### src/rtl/updi_phy_sequencer.sv
// UPDI single-wire PHY sequencer: one TX/RX/BREAK command in, exactly one response out.
// Optional echo check of transmitted bytes: define UPDI_PHY_SEQ_ECHO_CHECK_EN.
module updi_phy_sequencer #(
  parameter int BREAK_BITS      = 24,
  parameter int RX_TIMEOUT_BITS = 4096,
  parameter int TMO_W           = 13
) (
  input  logic       clk,
  input  logic       rst,
  input  logic       bit_tick,
  input  logic [2:0] guard_sel,
  input  logic       cmd_valid,
  output logic       cmd_ready,
  input  logic [1:0] cmd_op,
  input  logic [7:0] cmd_data,
  output logic       rsp_valid,
  output logic [7:0] rsp_data,
  output logic       rsp_err,
  output logic       tx_valid,
  input  logic       tx_ready,
  output logic [7:0] tx_data,
  input  logic       tx_done,
  output logic       rx_en,
  input  logic       rx_valid,
  input  logic [7:0] rx_data,
  input  logic       rx_err,
  output logic       line_oe,
  output logic       line_drive_low
);

  typedef enum logic [2:0] {
    IDLE, GUARD, TX_SEND, TX_WAIT, RX_WAIT, BREAK, RESP
  } state_t;

  localparam logic [TMO_W-1:0] BREAK_LAST = TMO_W'(BREAK_BITS - 1);
  localparam logic [TMO_W-1:0] RX_LAST    = TMO_W'(RX_TIMEOUT_BITS - 1);

  state_t           state;
  logic [TMO_W-1:0] cnt;
  logic             last_rx;
  logic [7:0]       data_q;
  logic [7:0]       guard_q;

  function automatic logic [7:0] guard_bits(input logic [2:0] sel);
    case (sel)
      3'd0:    return 8'd128;
      3'd1:    return 8'd64;
      3'd2:    return 8'd32;
      3'd3:    return 8'd16;
      3'd4:    return 8'd8;
      3'd5:    return 8'd4;
      default: return 8'd2;
    endcase
  endfunction

  // TX response: the echo seen on the shared wire, or the latched byte when not checking.
  logic [7:0] tx_rsp_data;
  logic       tx_rsp_err;
`ifdef UPDI_PHY_SEQ_ECHO_CHECK_EN
  logic       echo_got;
  logic [7:0] echo_byte;
  logic       echo_err;
  logic       e_got;
  logic [7:0] e_byte;
  logic       e_err;

  always_comb begin
    e_got       = echo_got | rx_valid;
    e_byte      = echo_got ? echo_byte : rx_data;
    e_err       = echo_got ? echo_err : rx_err;
    tx_rsp_data = e_got ? e_byte : 8'h00;
    tx_rsp_err  = !e_got || (e_byte != data_q) || e_err;
  end

  always_ff @(posedge clk) begin
    if (rst) begin
      echo_got  <= 1'b0;
      echo_byte <= 8'h00;
      echo_err  <= 1'b0;
    end else if (state == IDLE) begin
      echo_got  <= 1'b0;
      echo_byte <= 8'h00;
      echo_err  <= 1'b0;
    end else if ((state == TX_SEND || state == TX_WAIT) && rx_valid && !echo_got) begin
      echo_got  <= 1'b1;
      echo_byte <= rx_data;
      echo_err  <= rx_err;
    end
  end
  localparam logic TX_RX_EN = 1'b1;
`else
  always_comb begin
    tx_rsp_data = data_q;
    tx_rsp_err  = 1'b0;
  end
  localparam logic TX_RX_EN = 1'b0;
`endif

  always_ff @(posedge clk) begin
    if (rst) begin
      state          <= IDLE;
      cnt            <= '0;
      last_rx        <= 1'b0;
      data_q         <= 8'h00;
      guard_q        <= 8'h00;
      cmd_ready      <= 1'b0;
      rsp_valid      <= 1'b0;
      rsp_data       <= 8'h00;
      rsp_err        <= 1'b0;
      tx_valid       <= 1'b0;
      tx_data        <= 8'h00;
      rx_en          <= 1'b0;
      line_oe        <= 1'b0;
      line_drive_low <= 1'b0;
    end else begin
      case (state)
        IDLE: begin
          if (cmd_valid && cmd_ready) begin
            cmd_ready <= 1'b0;
            data_q    <= cmd_data;
            guard_q   <= guard_bits(guard_sel);
            cnt       <= '0;
            case (cmd_op)
              2'b00: begin
                if (last_rx) begin
                  state <= GUARD;
                end else begin
                  state    <= TX_SEND;
                  tx_valid <= 1'b1;
                  tx_data  <= cmd_data;
                  line_oe  <= 1'b1;
                  rx_en    <= TX_RX_EN;
                end
              end
              2'b01: begin
                state <= RX_WAIT;
                rx_en <= 1'b1;
              end
              2'b10: begin
                state          <= BREAK;
                line_oe        <= 1'b1;
                line_drive_low <= 1'b1;
                last_rx        <= 1'b0;
              end
              default: begin
                state    <= RESP;
                rsp_data <= 8'h00;
                rsp_err  <= 1'b1;
              end
            endcase
          end else begin
            cmd_ready <= 1'b1;
          end
        end
        GUARD: begin
          if (bit_tick) begin
            if (cnt == TMO_W'(guard_q - 8'd1)) begin
              state    <= TX_SEND;
              cnt      <= '0;
              last_rx  <= 1'b0;
              tx_valid <= 1'b1;
              tx_data  <= data_q;
              line_oe  <= 1'b1;
              rx_en    <= TX_RX_EN;
            end else begin
              cnt <= cnt + TMO_W'(1);
            end
          end
        end
        TX_SEND: begin
          if (tx_ready) begin
            state    <= TX_WAIT;
            tx_valid <= 1'b0;
          end
        end
        TX_WAIT: begin
          if (tx_done) begin
            state    <= RESP;
            line_oe  <= 1'b0;
            rx_en    <= 1'b0;
            rsp_data <= tx_rsp_data;
            rsp_err  <= tx_rsp_err;
          end
        end
        RX_WAIT: begin
          // A byte landing on the final timeout tick is still delivered.
          if (rx_valid) begin
            state    <= RESP;
            rx_en    <= 1'b0;
            rsp_data <= rx_data;
            rsp_err  <= rx_err;
            last_rx  <= 1'b1;
          end else if (bit_tick) begin
            if (cnt == RX_LAST) begin
              state    <= RESP;
              rx_en    <= 1'b0;
              rsp_data <= 8'h00;
              rsp_err  <= 1'b1;
            end else begin
              cnt <= cnt + TMO_W'(1);
            end
          end
        end
        BREAK: begin
          if (bit_tick) begin
            if (cnt == BREAK_LAST) begin
              state          <= RESP;
              line_oe        <= 1'b0;
              line_drive_low <= 1'b0;
              rsp_data       <= 8'h00;
              rsp_err        <= 1'b0;
            end else begin
              cnt <= cnt + TMO_W'(1);
            end
          end
        end
        RESP: begin
          // First RESP cycle raises rsp_valid, second returns to IDLE.
          if (!rsp_valid) begin
            rsp_valid <= 1'b1;
          end else begin
            rsp_valid <= 1'b0;
            cmd_ready <= 1'b1;
            state     <= IDLE;
            cnt       <= '0;
          end
        end
        default: state <= IDLE;
      endcase
    end
  end

endmodule
### config.mk
export PLATFORM = asap7
export DESIGN_NAME = updi_phy_sequencer
export DESIGN_NICKNAME = d
export VERILOG_FILES = /design/src/rtl/updi_phy_sequencer.sv
export SDC_FILE = /design/constraint.sdc
export NUM_CORES = 1
export LEC_CHECK = 0
export ABC_AREA = 1
export BUFFER_PORTS_ARGS = -buffer_cell BUFx2_ASAP7_75t_R
export CAP_MARGIN = 20
export CORE_ASPECT_RATIO = 0.75
export CORE_UTILIZATION = 59
export CORNER = BC
export DETAILED_ROUTE_END_ITERATION = 7
export PLACE_DENSITY = 0.82
export SETUP_SLACK_MARGIN = 2.0
export SLEW_MARGIN = 5
export SYNTH_ARGS = -nofsm -noshare
export SYNTH_HDL_FRONTEND = slang
export SYNTH_SLANG_ARGS = --single-unit
### constraint.sdc
# times in ps, capacitances in fF
create_clock -name clk -period 270 [get_ports clk]
set_input_delay 54 -clock clk [delete_from_list [all_inputs] [get_ports clk]]
set_output_delay 54 -clock clk [all_outputs]
set_load 2 [all_outputs]
### asap7_excerpts/config.mk
# From asap7/config.mk (excerpt)
# A value set with ?= is a default, which the design's own settings replace.
export DONT_USE_CELLS          = *x1p*_ASAP7* *xp*_ASAP7*
export DONT_USE_CELLS          += SDF* ICG*
export IO_PLACER_H             ?= M4
export IO_PLACER_V             ?= M5
export PLACE_DENSITY ?= 0.60
export MIN_ROUTING_LAYER       ?= M2
export MIN_CLK_ROUTING_LAYER   ?= M4
export MAX_ROUTING_LAYER       ?= M7
### asap7_excerpts/tech.lef
# From asap7/lef/asap7_tech_1x_201209.lef (excerpt)
LAYER M1
  TYPE ROUTING ;
  DIRECTION VERTICAL ;
  PITCH 0.036 ;
  WIDTH 0.018 ;
END M1
LAYER M2
  TYPE ROUTING ;
  DIRECTION HORIZONTAL ;
  WIDTH 0.018 ;
  PITCH 0.045 0.036 ;
END M2
LAYER M3
  TYPE ROUTING ;
  DIRECTION VERTICAL ;
  PITCH 0.036 ;
  WIDTH 0.018 ;
END M3
LAYER M4
  TYPE ROUTING ;
  DIRECTION HORIZONTAL ;
  PITCH 0.048 ;
  WIDTH 0.024 ;
END M4
LAYER M5
  TYPE ROUTING ;
  DIRECTION VERTICAL ;
  PITCH 0.048 ;
  WIDTH 0.024 ;
END M5
LAYER M6
  TYPE ROUTING ;
  DIRECTION HORIZONTAL ;
  PITCH 0.064 ;
  WIDTH 0.032 ;
END M6
LAYER M7
  TYPE ROUTING ;
  DIRECTION VERTICAL ;
  PITCH 0.064 ;
  WIDTH 0.032 ;
  TYPE ROUTING ;
  DIRECTION VERTICAL ;
END M7
# From asap7/lef/asap7sc7p5t_28_R_1x_220121a.lef (excerpt)
SITE asap7sc7p5t
  CLASS CORE ;
  SIZE 0.054 BY 0.270 ;
END asap7sc7p5t
### asap7_excerpts/setRC.tcl
# From asap7/setRC.tcl (excerpt)
# kohm/um and fF/um, for estimates until the routed wires are extracted.
set_layer_rc -layer M2 -resistance 4.62311E-02 -capacitance 1.84542E-01
set_layer_rc -layer M3 -resistance 3.63251E-02 -capacitance 1.53955E-01
set_layer_rc -layer M4 -resistance 2.03083E-02 -capacitance 1.89434E-01
set_layer_rc -layer M5 -resistance 1.93005E-02 -capacitance 1.71593E-01
set_layer_rc -layer M6 -resistance 1.18619E-02 -capacitance 1.76146E-01
set_layer_rc -layer M7 -resistance 1.25311E-02 -capacitance 1.47030E-01
set_wire_rc -signal -resistance 3.23151E-02 -capacitance 1.73323E-01
set_wire_rc -clock -resistance 5.13971E-02 -capacitance 1.44549E-01
### asap7_excerpts/cells.lib
/* Parts of the Liberty data used for synthesis and timing (excerpt, values as in the source). It
   holds, for a selection of cell families, the type with the most instances after synthesis of run
   1. Some cells of the worst setup path after layout of run 1 are included. Some of that path's
   arcs have their delay table, with only the index points near the path's slews and loads. Where
   several tables fit an arc's edges, the slowest sets its delay; tables that set no delay on this
   path are left out. All files have the units and conditions of the first. Everything else is left
   out. */
/* asap7/lib/NLDM/asap7sc7p5t_AO_RVT_FF_nldm_211120.lib.gz */
library (asap7sc7p5t_AO_RVT_FF_nldm_211120) {
  delay_model : table_lookup;
  capacitive_load_unit (1,ff);
  leakage_power_unit : "1pW";
  time_unit : "1ps";
  voltage_unit : "1V";
  input_threshold_pct_fall : 50;
  input_threshold_pct_rise : 50;
  nom_temperature : 0;
  nom_voltage : 0.77;
  output_threshold_pct_fall : 50;
  output_threshold_pct_rise : 50;
  slew_lower_threshold_pct_fall : 10;
  slew_lower_threshold_pct_rise : 10;
  slew_upper_threshold_pct_fall : 90;
  slew_upper_threshold_pct_rise : 90;
  operating_conditions (PVT_0P77V_0C) {
    process : 1;
    temperature : 0;
    voltage : 0.77;
  }
  lu_table_template (delay_template_7x7_x1) {
    variable_1 : input_net_transition;
    variable_2 : total_output_net_capacitance;
  }
  cell (AO21x2_ASAP7_75t_R) {
    area : 0.10206;
    pin (Y) {
      direction : output;
      function : "(A1 * A2) + (B)";
      timing () {
        related_pin : "A2";
        timing_sense : positive_unate;
        timing_type : combinational;
        cell_fall (delay_template_7x7_x1) {
          index_1 ("10, 20");
          index_2 ("2.88, 5.76, 11.52");
          values ( \
            "20.5338, 24.6547, 31.8668", \
            "23.5467, 27.6445, 34.8209" \
          );
        }
      }
    }
    pin (A1) {
      direction : input;
      capacitance : 0.619635;
      rise_capacitance : 0.619635;
      fall_capacitance : 0.612907;
    }
    pin (A2) {
      direction : input;
      capacitance : 0.635558;
      rise_capacitance : 0.635482;
      fall_capacitance : 0.635558;
    }
    pin (B) {
      direction : input;
      capacitance : 0.635811;
      rise_capacitance : 0.628616;
      fall_capacitance : 0.635811;
    }
  }
}
/* asap7/lib/NLDM/asap7sc7p5t_INVBUF_RVT_FF_nldm_220122.lib.gz */
library (asap7sc7p5t_INVBUF_RVT_FF_nldm_211120) {
  lu_table_template (delay_template_7x7_x1) {
    variable_1 : input_net_transition;
    variable_2 : total_output_net_capacitance;
  }
  cell (INVx1_ASAP7_75t_R) {
    area : 0.04374;
    leakage_power () {
      value : 32.6162;
    }
    pin (Y) {
      direction : output;
      function : "!A";
      timing () {
        related_pin : "A";
        timing_sense : negative_unate;
        timing_type : combinational;
        cell_rise (delay_template_7x7_x1) {
          index_1 ("10, 20, 40");
          index_2 ("2.88, 5.76");
          values ( \
            "12.5882, 20.1878", \
            "16.0743, 23.6779", \
            "21.4407, 30.6086" \
          );
        }
      }
    }
    pin (A) {
      direction : input;
      capacitance : 0.683716;
      rise_capacitance : 0.683678;
      fall_capacitance : 0.683716;
    }
  }
}
/* asap7/lib/NLDM/asap7sc7p5t_OA_RVT_FF_nldm_211120.lib.gz */
library (asap7sc7p5t_OA_RVT_FF_nldm_211120) {
  cell (OAI21x1_ASAP7_75t_R) {
    area : 0.11664;
    leakage_power () {
      value : 91.5746;
    }
    pin (Y) {
      direction : output;
      function : "(!A1 * !A2) + (!B)";
    }
    pin (A1) {
      direction : input;
      capacitance : 1.23921;
      rise_capacitance : 1.23921;
      fall_capacitance : 1.22492;
    }
    pin (A2) {
      direction : input;
      capacitance : 1.07892;
      rise_capacitance : 1.07761;
      fall_capacitance : 1.07892;
    }
    pin (B) {
      direction : input;
      capacitance : 1.37889;
      rise_capacitance : 1.37827;
      fall_capacitance : 1.37889;
    }
  }
}
/* asap7/lib/NLDM/asap7sc7p5t_SIMPLE_RVT_FF_nldm_211120.lib.gz */
library (asap7sc7p5t_SIMPLE_RVT_FF_nldm_250407) {
  lu_table_template (delay_template_7x7) {
    variable_1 : input_net_transition;
    variable_2 : total_output_net_capacitance;
  }
  cell (AND3x1_ASAP7_75t_R) {
    area : 0.08748;
    pin (Y) {
      direction : output;
      function : "(A * B * C)";
      timing () {
        related_pin : "C";
        timing_sense : positive_unate;
        timing_type : combinational;
        cell_rise (delay_template_7x7) {
          index_1 ("20, 40");
          index_2 ("5.76, 11.52, 23.04");
          values ( \
            "34.0846, 49.3432, 79.5548", \
            "36.0842, 51.4143, 81.6178" \
          );
        }
      }
    }
    pin (A) {
      direction : input;
      capacitance : 0.653322;
      rise_capacitance : 0.652422;
      fall_capacitance : 0.653322;
    }
    pin (B) {
      direction : input;
      capacitance : 0.612447;
      rise_capacitance : 0.612447;
      fall_capacitance : 0.601276;
    }
    pin (C) {
      direction : input;
      capacitance : 0.645417;
      rise_capacitance : 0.645417;
      fall_capacitance : 0.633478;
    }
  }
  cell (NAND2x1_ASAP7_75t_R) {
    area : 0.08748;
    cell_leakage_power : 73.0228;
    leakage_power () {
      value : 73.0228;
    }
    pin (Y) {
      direction : output;
      function : "(!A) + (!B)";
      timing () {
        related_pin : "B";
        timing_sense : negative_unate;
        timing_type : combinational;
        cell_fall (delay_template_7x7) {
          index_1 ("20, 40, 80");
          index_2 ("1.44, 2.88");
          values ( \
            "9.95867, 13.8238", \
            "12.2779, 17.3905", \
            "14.7092, 21.5665" \
          );
        }
      }
    }
    pin (A) {
      direction : input;
      capacitance : 1.07898;
      rise_capacitance : 1.07898;
      fall_capacitance : 1.04531;
    }
    pin (B) {
      direction : input;
      capacitance : 1.08055;
      rise_capacitance : 1.07894;
      fall_capacitance : 1.08055;
    }
  }
  cell (NOR2x1_ASAP7_75t_R) {
    area : 0.08748;
    cell_leakage_power : 45.8729;
    leakage_power () {
      value : 45.8729;
    }
    pin (Y) {
      direction : output;
      function : "(!A * !B)";
      timing () {
        related_pin : "A";
        timing_sense : negative_unate;
        timing_type : combinational;
        cell_fall (delay_template_7x7) {
          index_1 ("10, 20, 40");
          index_2 ("1.44, 2.88, 5.76");
          values ( \
            "10.2766, 13.7406, 20.5226", \
            "13.0528, 16.8839, 23.7075", \
            "16.8677, 21.8466, 29.9675" \
          );
        }
      }
    }
    pin (A) {
      direction : input;
      capacitance : 1.08944;
      rise_capacitance : 1.05275;
      fall_capacitance : 1.08944;
    }
    pin (B) {
      direction : input;
      capacitance : 1.10419;
      rise_capacitance : 1.10419;
      fall_capacitance : 1.10223;
    }
  }
  cell (XOR2x2_ASAP7_75t_R) {
    area : 0.16038;
    pin (Y) {
      direction : output;
      function : "(A * !B) + (!A * B)";
      timing () {
        related_pin : "A";
        timing_sense : positive_unate;
        timing_type : combinational;
        when : "!B";
        cell_fall (delay_template_7x7) {
          index_1 ("20, 40, 80");
          index_2 ("1.44, 2.88");
          values ( \
            "23.4707, 26.0325", \
            "28.8609, 31.5017", \
            "36.4853, 39.239" \
          );
        }
      }
    }
    pin (A) {
      direction : input;
      capacitance : 0.995826;
      rise_capacitance : 0.918719;
      fall_capacitance : 0.995826;
    }
    pin (B) {
      direction : input;
      capacitance : 1.08174;
      rise_capacitance : 1.08174;
      fall_capacitance : 1.0752;
    }
  }
}
/* asap7/lib/NLDM/asap7sc7p5t_SEQ_RVT_FF_nldm_220123.lib */
library (asap7sc7p5t_SEQ_RVT_FF_nldm_220123) {
  lu_table_template (delay_template_7x7) {
    variable_1 : input_net_transition;
    variable_2 : total_output_net_capacitance;
  }
  cell (DFFHQNx1_ASAP7_75t_R) {
    area : 0.2916;
    leakage_power () {
      value : 150.698;
    }
    pin (QN) {
      direction : output;
      function : "IQN";
      timing () {
        related_pin : "CLK";
        timing_sense : non_unate;
        timing_type : rising_edge;
        cell_fall (delay_template_7x7) {
          index_1 ("20, 40");
          index_2 ("5.76, 11.52, 23.04");
          values ( \
            "54.6668, 69.46, 96.7046", \
            "58.5865, 73.3693, 100.627" \
          );
        }
      }
    }
    pin (CLK) {
      direction : input;
      capacitance : 0.52201;
      rise_capacitance : 0.517449;
      fall_capacitance : 0.52201;
    }
    pin (D) {
      direction : input;
      capacitance : 0.62135;
      rise_capacitance : 0.62135;
      fall_capacitance : 0.619256;
    }
    ff (IQN,IQNN) {
      clocked_on : "CLK";
      next_state : "!D";
    }
  }
}
# Cells and area after synthesis of run 1, for the excerpt's cell types
[synth_cells_by_type]
columns = ["cell", "count", "area_um2"]
rows = [
  ["INVx1", 81, 3.543],
  ["DFFHQNx1", 55, 16.038],
  ["NAND2x1", 48, 4.199],
  ["OAI21x1", 34, 3.966],
  ["NOR2x1", 32, 2.799],
  ["AND3x1", 15, 1.312],
  ["XOR2x2", 9, 1.443],
  ["AO21x2", 1, 0.102],
  ["types not in the excerpt (24)", 212, 24.640],
  ["all cells", 487, 58.043],
]

# Cell delays on the worst setup path of the routed design of run 1
# With extracted wires. A load is pins plus wire; the timer also models wire resistance, so a delay can differ from the table's value at that load.
[layout_path_start]
kind = "register to register"
launch_clk_at_ps = 45.2
[layout_path_arcs]
columns = ["cell", "arc", "edges", "wire_delay_in_ps", "input_slew_ps", "fanout", "load_fF", "cell_delay_ps", "t_out_ps"]
rows = [
  ["DFFHQNx1", "CLK->QN", "rise->fall", 0.0, 23.3, 7, 8.45, 61.9, 107.0],
  ["BUFx3", "A->Y", "fall->fall", 0.4, 53.4, 5, 4.12, 26.5, 134.0],
  ["INVx1", "A->Y", "fall->rise", 0.3, 12.0, 4, 4.13, 16.4, 150.7],
  ["NOR2x1", "A->Y", "rise->fall", 0.2, 27.8, 2, 1.56, 14.9, 165.7],
  ["AO21x2", "A2->Y", "fall->fall", 0.1, 16.3, 4, 4.40, 24.4, 190.1],
  ["NOR2x1", "A->Y", "fall->rise", 0.6, 16.3, 3, 2.94, 15.3, 206.0],
  ["AND3x1", "C->Y", "rise->rise", 0.2, 21.5, 8, 8.85, 41.2, 247.4],
  ["NAND2x1", "B->Y", "rise->fall", 2.5, 59.8, 2, 2.19, 16.6, 266.5],
  ["XOR2x2", "A->Y", "fall->fall", 0.1, 23.2, 1, 2.28, 25.7, 292.3],
  ["NOR2x2", "A->Y", "fall->rise", 0.2, 11.0, 1, 0.76, 7.2, 299.8],
]
[layout_path_end]
arrival_ps = 299.9
required_time_ps = 307.2
slack_ps = 7.3

==> results.json, run 1 <==
{
  "ir_worst_vdd_v": 0.01001,
  "grt-ovfl-total": 0,
  "nets": 576,
  "grt_max_degree": 19,
  "synth_warnings": 1,
  "dr_wl_m3_um": 493,
  "die_area_um2": 142.4,
  "place_congestion": 0.5518,
  "hold_end": "data_q[6]",
  "io_buffers": 51,
  "insertion_delay_ps": 47,
  "routed.top_layer": "M5",
  "wl_per_cell_um": 1.807,
  "syn_inst": 487,
  "syn_nets": 516,
  "drc_errors": 0,
  "cts.reportedPaths.clkPinSlew_ps": 29,
  "cts_setup_buffers": 0,
  "max_freq_ghz": 3.807,
  "cts_tree": "done",
  "synth_area_um2": 58.04,
  "r2r_slack_ps": 7,
  "drtIter0Drc": 80,
  "hpwlAfterDp_um": 909.7,
  "syn_area_per_cell_um2": 0.1192,
  "hp-class": "input port to flop",
  "synth-seq-area-share": 0.2763,
  "grt_pass1_vias": 3969,
  "r2r-start": "state[1]",
  "via_per_inst": 7.069,
  "timing_hold_violations_final": 0,
  "coreArea_um2": 95.37,
  "hold-path-cell-count": 2,
  "start_kind": "flop",
  "areaGrowthSynthToFinish_pct": 11.53,
  "num_rows": 31,
  "finalSetupViolCount": 0,
  "drt_pass1_iterations": 2,
  "holdWs_ps": 20.10,
  "arrival_ps": 300,
  "wl_m2_um": 445,
  "max-slew-margin-rel": 0.7893,
  "finalInstanceArea_um2": 64.74,
  "fin_skew_ps": 5.071,
  "path_max_fanout": 8,
  "tightest_slew_ps": 67.41,
  "wl_m4_um": 134,
  "slew_violations": 0,
  "fin_crit_sh": 0.9728,
  "drive_gt1_frac": 0.3139,
  "r2r_cells": 9,
  "n_antenna_cell": 0,
  "detail-route-antenna-nets": 0,
  "fillers": 498,
  "required_ps": 307,
  "cts-htree-levels": 2,
  "cap_violations": 0,
  "status": "finished clean",
  "grt_pass1_wl_um": 1838,
  "endpoint_kind": "flop",
  "finalCriticalPeriod_ps": 262.7,
  "p_per_area_mw_per_mm2": 30690,
  "grt.total_usage": 0.09912,
  "ys_types": 32,
  "via_count": 4312,
  "tns_ps": 0,
  "cts_hold_buf": 0,
  "die_w_um": 13.45,
  "hold_start": "cmd_data[6]",
  "dpl_cell_area_um2": 63.61,
  "worstSetupPathType": "flop to flop",
  "start_util": 0.6086,
  "r2r_end": "cnt[2]",
  "rsz0062_at_grt": "yes",
  "routed_wl_um": 1102,
  "cts_made_buffers": 5,
  "ioPinCount": 52,
  "p_leak_uw": 0.04138,
  "die_h_um": 10.59,
  "clock-sinks": 55,
  "ys_ff_latch": 55,
  "clock-root-buffer": "BUFx4",
  "cts_buffer_depth": 2
}
## worst max-delay path by stage
stage / start / slack (ps) / depth (start not counted) / end
2_1_floorplan: cnt[3] / 19 / 11 / rsp_data[4]
3_3_place_gp: state[2] / 10 / 10 / cnt[2]
3_5_place_dp: state[2] / 6 / 10 / cnt[2]
4_1_cts: guard_q[3] / 6 / 9 / last_rx
5_1_grt: guard_q[3] / 2 / 9 / rx_en
6_report: state[1] / 7 / 9 / cnt[2]
## synth_stat cells
cell type  number  share of area
INVx1          81          0.061
DFFHQNx1       55           0.28
NAND2x1        48          0.072
OAI21x1        34          0.068
NOR2x1         32          0.048
AOI21x1        31          0.062
AO21x1         28          0.042
NAND3x1        25          0.069
OA21x2         25          0.044
AND2x2         18          0.027
AND3x1         15          0.023
NOR2x2         14          0.035
AO32x1         10          0.020
BUFx2           9          0.011
XOR2x2          9          0.025
BUFx3           8          0.012
NAND2x2         7          0.018
NOR3x1          6          0.017
AND4x1          5         0.0088
OA211x2         5          0.010
INVx2           4         0.0040
OR3x1           4         0.0060
AOI211x1        2         0.0060
BUFx6f          2         0.0050
OR4x1           2         0.0035
XNOR2x2         2         0.0055
AO21x2          1         0.0018
BUFx12f         1         0.0045
BUFx4f          1         0.0020
NAND3x2         1         0.0050
NOR3x2          1         0.0050
OR2x2           1         0.0015
## critical path, stage by stage, from the launching register on
cell and delay [ps]:
DFFHQNx1 62, BUFx3 27, INVx1 16, NOR2x1 15, AO21x2 24, NOR2x1 15, AND3x1 41, NAND2x1 17
XOR2x2 26, NOR2x2 7
## layer usage
layer	GRT usage	vias up
M7	0	-
M5	0.02309	0
M4	0.02835	32
M6	0	0
M3	0.1797	253
M2	0.2519	2325
M1	-	1702
## area by class of cell
class / instances / area (µm²) / share of cell area
repair buffers: 74 / 5.788 / 0.08941
inverters: 85 / 3.776 / 0.05833
multi-input cells: 326 / 36.20 / 0.5592
well taps: 62 / 1.808 / 0.02793
flip-flops and latches: 55 / 16.07 / 0.2482
clock buffers: 6 / 0.9477 / 0.01464
clock inverters: 2 / 0.1458 / 0.002252
## cells by family after synthesis
| group | Yosys count | share of synthesized area |
|---|---|---|
| compound gates | 136 | 0.2547 |
| xor+xnor | 11 | 0.03039 |
| buf+inv | 106 | 0.09997 |
| flops | 55 | 0.2763 |
| simple gates | 179 | 0.3386 |
## sequential cells by signal (all words and copies together) (netlist names)
name,cells
cmd_ready,1
cnt,13
data_q,8
guard_q,7
last_rx,1
line_drive_low,1
line_oe,1
rsp_data,8
rsp_err,1
rsp_valid,1
rx_en,1
state,3
tx_data,8
tx_valid,1
## report_power, final
part	leakage [µW]	switching [µW]	internal, µW
sequential	0.00910	64.4	460
combinational	0.0313	764	494
clock	0.000935	107	98.3
## timing repair
| action | CTS | global route |
|---|---|---|
| resized for setup | 0 | 2 |
| endpoints found under the setup margin | 0 | 12 |
| endpoints found under the hold margin | 0 | 0 |
## per-stage QoR
| stage | setup WS [ps] | instances | total power, µW | util |
|---|---|---|---|---|
| 2_1_floorplan | 19.19 | 487 | 1642 | - |
| 3_3_place_gp | 10.12 | 602 | 1773 | 0.6670 |
| 3_5_place_dp | 6.002 | 602 | 1792 | 0.6670 |
| 4_1_cts | 6.042 | 610 | 1987 | 0.6785 |
| 5_1_grt | 1.727 | 610 | 2049 | 0.6788 |
| 6_report | 7.345 | 610 | 1986 | 0.6788 |
## cells in the final DEF (no fill, tap or decap), types with 2 or more instances in the layout
cell	netlist	final
AOI21x1	31	31
OA211x2	5	5
NOR2x1	32	32
XOR2x2	9	9
AND3x1	15	15
NAND3x1	25	25
AOI211x1	2	2
AO32x1	10	10
NAND2x2	7	7
DFFHQNx1	55	53
AND4x1	5	5
BUFx4	0	5
OAI21x1	34	34
NOR3x1	6	6
BUFx2	9	51
OA21x2	25	25
DFFHQNx2	0	2
AND2x2	18	18
INVx1	81	81
OR4x1	2	2
OR3x1	4	4
BUFx3	8	22
XNOR2x2	2	2
INVx3	0	2
NAND2x1	48	48
AO21x1	28	28
INVx2	4	4
NOR2x2	14	14
(Power assumes the default switching activity.)
==> inputs of run 2 (changes only) <==
--- a/config.mk
+++ b/config.mk
@@ -8,11 +8,14 @@
 export ABC_AREA = 1
 export BUFFER_PORTS_ARGS = -buffer_cell BUFx2_ASAP7_75t_R
 export CAP_MARGIN = 20
+export CELL_PAD_IN_SITES_DETAIL_PLACEMENT = 1
+export CELL_PAD_IN_SITES_GLOBAL_PLACEMENT = 1
 export CORE_ASPECT_RATIO = 0.75
-export CORE_UTILIZATION = 59
+export CORE_UTILIZATION = 46
 export CORNER = BC
 export DETAILED_ROUTE_END_ITERATION = 7
-export PLACE_DENSITY = 0.82
+export MAX_ROUTING_LAYER = M5
+export PLACE_DENSITY_LB_ADDON = 0.1
 export SETUP_SLACK_MARGIN = 2.0
 export SLEW_MARGIN = 5
 export SYNTH_ARGS = -nofsm -noshare
==> results.json, run 2 (same netlist as run 1, synthesis figures left out) <==
{
  "die_h_um": 11.73,
  "path_cells": "BUFx3, AND2x2, NAND2x1, NAND2x1, XOR2x2, NAND2x1, NOR2x2, NAND3x2, NAND2x2, INVx2, OAI21x1, BUFx6f, NOR2x2",
  "io_buffers": 51,
  "grt_pass1_wl_um": 2036,
  "place_congestion": 0.6007,
  "critical_path.most_common_cell": "NAND2x1",
  "rsz0062_at_grt": "no",
  "clock-root-buffer": "BUFx4",
  "cts_tree": "done",
  "areaGrowthSynthToFinish_pct": 12.56,
  "num_rows": 35,
  "nets": 580,
  "grt-ovfl-total": 0,
  "drive_gt1_frac": 0.3207,
  "cts_hold_buf": 0,
  "dpl.cell_count": 614,
  "cts_made_buffers": 5,
  "p_leak_uw": 0.04180,
  "via_per_inst": 6.738,
  "critPathBufInv": 3,
  "n_antenna_cell": 0,
  "max_freq_ghz": 3.895,
  "max_stage_delay_ps": 47,
  "tns_ps": 0,
  "p_per_area_mw_per_mm2": 30930,
  "die_w_um": 14.97,
  "path_max_fanout": 13,
  "largest-register": "cnt",
  "instances_no_fill": 622,
  "finalCriticalPeriod_ps": 256.7,
  "clock-sinks": 55,
  "grt_max_degree": 19,
  "cp_slowest_cell": "DFFHQNx1",
  "routed_wl_um": 1247,
  "final_common_cell": "INVx1",
  "grt.total_usage": 0.1163,
  "final_util": 0.5357,
  "drtIter0Drc": 114,
  "finalSetupViolCount": 0,
  "cts.reportedPaths.clkPinSlew_ps": 25,
  "cap_violations": 0,
  "detail-route-antenna-nets": 0,
  "required_ps": 307,
  "start_kind": "flop",
  "largest_register_ffs": 13,
  "insertion_delay_ps": 46,
  "slew_violations": 0,
  "hp-class": "input port to flop",
  "cts-htree-levels": 2,
  "critical-path-top-delay-family": "simple AND/OR/NAND/NOR gates",
  "drc_errors": 0,
  "via_count": 4191,
  "drt_pass1_iterations": 4,
  "hpwlAfterDp_um": 1030,
  "ir_worst_vdd_v": 0.008444,
  "timing_hold_violations_final": 0,
  "power_uw": 2021,
  "coreArea_um2": 122.0,
  "worstSetupPathType": "flop to flop",
  "fillers": 925,
  "wl_per_cell_um": 2.005,
  "grt_pass1_vias": 4055,
  "status": "finished clean",
  "layout_common_cells": "81 x INVx1, 52 x DFFHQNx1, 51 x BUFx2, 48 x NAND2x1, 34 x OAI21x1",
  "cts_buffer_depth": 2,
  "start_util": 0.4759,
  "ioPinCount": 52,
  "fin_crit_sh": 0.9508,
  "fin_skew_ps": 3.681,
  "tightest_slew_ps": 101.9,
  "die_area_um2": 175.6,
  "arrival_ps": 294,
  "max-slew-margin-rel": 0.6814,
  "endpoint_kind": "flop"
}
run 2: cell count changes in the layout (fill, tap and decap cells not counted):
| cell | delta |
|---|---|
| DFFHQNx1 | -1 |
| BUFx3 | +4 |
| DFFHQNx2 | +1 |
run 2: what timing repair did:
item | in CTS | in global routing
gates resized for setup | 0 | 3
endpoints found under the setup margin | 0 | 5
setup buffers | 0 | 0
run 2: through the flow:
step                setup slack, ps  area [µm²]  hold slack (ps)
floorplan                     19.19       58.04            35.16
detailed placement            8.726       64.20            36.28
finish                        13.27       65.33            21.14
CTS                           7.237       65.29            20.62
global placement              14.69       64.20            35.89
global route                  3.174       65.33            19.92
run 2: report_power, final:
group | switching (µW) | internal [µW] | leakage [µW]
Combinational | 774 | 512 | 0.0317
Clock | 109 | 98.3 | 0.000935
Sequential | 65.8 | 461 | 0.00914
run 2: layer usage:
layer	GRT usage	vias up	wire length (µm)
M3	0.1585	187	543
M6	-	0	0
M7	-	-	0
M4	0.01744	37	79
M2	0.2402	2257	594
M5	0.01887	0	29
M1	-	1710	-
run 2: path summary, 6_finish.rpt:
check,startpoint,endpoint,slack (ps),depth (start not counted)
max,guard_q[1],cnt[8],13,13
min,rx_err,rsp_err,21,3
max reg2reg,guard_q[1],cnt[8],13,13
min reg2reg,rsp_data[6],rsp_data[6],37,1
run 2: area by class of cell:
| type | instances | area (µm²) | share of cell area |
|---|---|---|---|
| multi-input combinational | 326 | 36.20 | 0.5541 |
| sequential | 55 | 16.08 | 0.2461 |
| timing repair buffer | 78 | 6.138 | 0.09395 |
| inverter | 85 | 3.776 | 0.05780 |
| tap | 70 | 2.041 | 0.03124 |
| clock buffer | 6 | 0.9477 | 0.01451 |
| clock inverter | 2 | 0.1458 | 0.002232 |
run 2: tightest hold or removal path, cell delays in order:
cell and delay [ps]:
BUFx2 11, OAI21x1 9, AOI21x1 7
==> inputs of run 3 (changes only) <==
--- a/config.mk
+++ b/config.mk
@@ -16,6 +16,7 @@
 export DETAILED_ROUTE_END_ITERATION = 7
 export MAX_ROUTING_LAYER = M5
 export PLACE_DENSITY_LB_ADDON = 0.1
+export REMOVE_ABC_BUFFERS = 1
 export SETUP_SLACK_MARGIN = 2.0
 export SLEW_MARGIN = 5
 export SYNTH_ARGS = -nofsm -noshare
==> results.json, run 3 (same netlist as run 1, synthesis figures left out) <==
{
  "n_antenna_cell": 0,
  "wl_m4_um": 91,
  "r2r-start": "state[1]",
  "fillers": 922,
  "tns_ps": 0,
  "p_seq_frac": 0.262,
  "status": "finished clean",
  "swShare": 0.4727,
  "wl_m2_um": 587,
  "timing_hold_violations_final": 0,
  "r2r_slack_ps": 11,
  "fin_crit_sh": 0.9582,
  "arrival_ps": 296,
  "drt_pass1_iterations": 4,
  "cts_tree": "done",
  "p_leak_uw": 0.04210,
  "cts_hold_buf": 0,
  "dr_wl_m3_um": 578,
  "cts_made_buffers": 5,
  "ir_worst_vdd_v": 0.009169,
  "critical-path-top-delay-family": "simple AND/OR/NAND/NOR gates",
  "start_util": 0.4759,
  "clock-sinks": 55,
  "die_area_um2": 175.6,
  "largest_register_ffs": 13,
  "layout_common_cells": "81 x INVx1, 53 x DFFHQNx1, 51 x BUFx2, 48 x NAND2x1, 34 x OAI21x1",
  "drc_errors": 0,
  "p_sw_uw": 947.0,
  "worstSetupPathType": "flop to flop",
  "finalSetupViolCount": 0,
  "cap_violations": 0,
  "cp-endpoint": "cnt[2]",
  "max_freq_ghz": 3.865,
  "num_rows": 35,
  "place_congestion": 0.6304,
  "cp.depth": 9,
  "path_cells": "BUFx3, INVx1, NOR2x1, AO21x2, NOR2x1, AND3x1, NAND2x1, XOR2x2, NOR2x2",
  "dpl.cell_count": 613,
  "via_per_inst": 6.910,
  "drive_gt1_frac": 0.3201,
  "grt_max_degree": 19,
  "drtIter0Drc": 66,
  "finalInstanceArea_um2": 65.41,
  "max-slew-margin-rel": 0.7581,
  "die_h_um": 11.73,
  "tightest_slew_ps": 77.39,
  "detail-route-antenna-nets": 0,
  "io_buffers": 51,
  "routed.top_layer": "M5",
  "ioPinCount": 52,
  "slew_violations": 0,
  "fin_skew_ps": 3.283,
  "dpl_cell_area_um2": 64.11,
  "cts.reportedPaths.clkPinSlew_ps": 24,
  "via_count": 4305,
  "instances_no_fill": 623,
  "wl_per_cell_um": 2.066,
  "crit_start": "state[1]",
  "start_kind": "flop",
  "cts_buffer_depth": 2,
  "grt.total_usage": 0.1198,
  "insertion_delay_ps": 46,
  "max_stage_delay_ps": 61,
  "routed_wl_um": 1287,
  "finalCriticalPeriod_ps": 258.7,
  "die_w_um": 14.97,
  "critPathBufInv": 2,
  "critical_path.most_common_cell": "NOR2x1",
  "grt_pass1_wl_um": 2079,
  "pwr-share-clk": 0.102,
  "hpwlAfterDp_um": 1067,
  "grt_pass1_vias": 4175,
  "areaGrowthSynthToFinish_pct": 12.69,
  "largest-register": "cnt",
  "clock-root-buffer": "BUFx4",
  "r2r_cells": 9,
  "path_max_fanout": 8,
  "coreArea_um2": 122.0,
  "nets": 581,
  "intPower_uw": 1057,
  "grt-ovfl-total": 0,
  "required_ps": 307,
  "r2r_end": "cnt[2]",
  "p_comb_frac": 0.636,
  "endpoint_kind": "flop",
  "p_per_area_mw_per_mm2": 30630,
  "final_common_cell": "INVx1",
  "cts-htree-levels": 2,
  "cp_slowest_cell": "DFFHQNx2",
  "hp-class": "input port to flop",
  "rsz0062_at_grt": "no"
}
## run 3: worst min path at each step
stage          slack, ps        start           to  depth (start not counted)
5_1_grt               20  cmd_data[3]    data_q[3]                          2
3_3_place_gp          36  rsp_data[0]  rsp_data[0]                          1
6_report              22  cmd_data[0]    data_q[0]                          2
2_1_floorplan         35  rsp_data[0]  rsp_data[0]                          1
3_5_place_dp          36  rsp_data[0]  rsp_data[0]                          1
4_1_cts               21  cmd_data[3]    data_q[3]                          2
## run 3: through the flow
| step | util | worst slack (ps) | power [µW] | hold WS [ps] |
|---|---|---|---|---|
| 6_report | 0.5363 | 11.29 | 2004 | 22.17 |
| 5_1_grt | 0.5363 | 2.161 | 2079 | 20.03 |
| 4_1_cts | 0.5346 | 5.722 | 2012 | 20.84 |
| 3_5_place_dp | 0.5256 | 4.571 | 1815 | 36.34 |
| 3_3_place_gp | 0.5256 | 9.949 | 1799 | 36.06 |
| 2_1_floorplan | - | -60.70 | 1566 | 35.20 |
## run 3: cell type report
cell class,count,area [µm²],share of cell area
Sequential cell,55,16.07,0.2457
Multi-Input combinational cell,326,36.20,0.5535
Inverter,85,3.776,0.05774
Clock buffer,6,0.9477,0.01449
Clock inverter,2,0.1458,0.002229
Tap cell,70,2.041,0.03121
Timing Repair Buffer,79,6.226,0.09518
## run 3: power by group through the flow
| stage | sequential, µW | combinational (µW) | clock [µW] |
|---|---|---|---|
| finish | 525 | 1270 | 205 |
| global route | 530 | 1330 | 218 |
| CTS | 524 | 1280 | 209 |
| detailed placement | 538 | 1280 | 0 |
| global placement | 536 | 1260 | 0 |
| floorplan | 537 | 1030 | 0 |
## run 3: per-layer routing
layer / vias up / global-route usage
M7: - / -
M6: 0 / -
M5: 0 / 0.01839
M4: 40 / 0.01923
M3: 212 / 0.1715
M2: 2341 / 0.2372
M1: 1712 / -
## run 3: repair_timing
item | CTS | global route
gates resized for setup | 0 | 2
setup endpoints to repair | 0 | 13
setup buffers | 0 | 2
endpoints found under the hold margin | 0 | 0
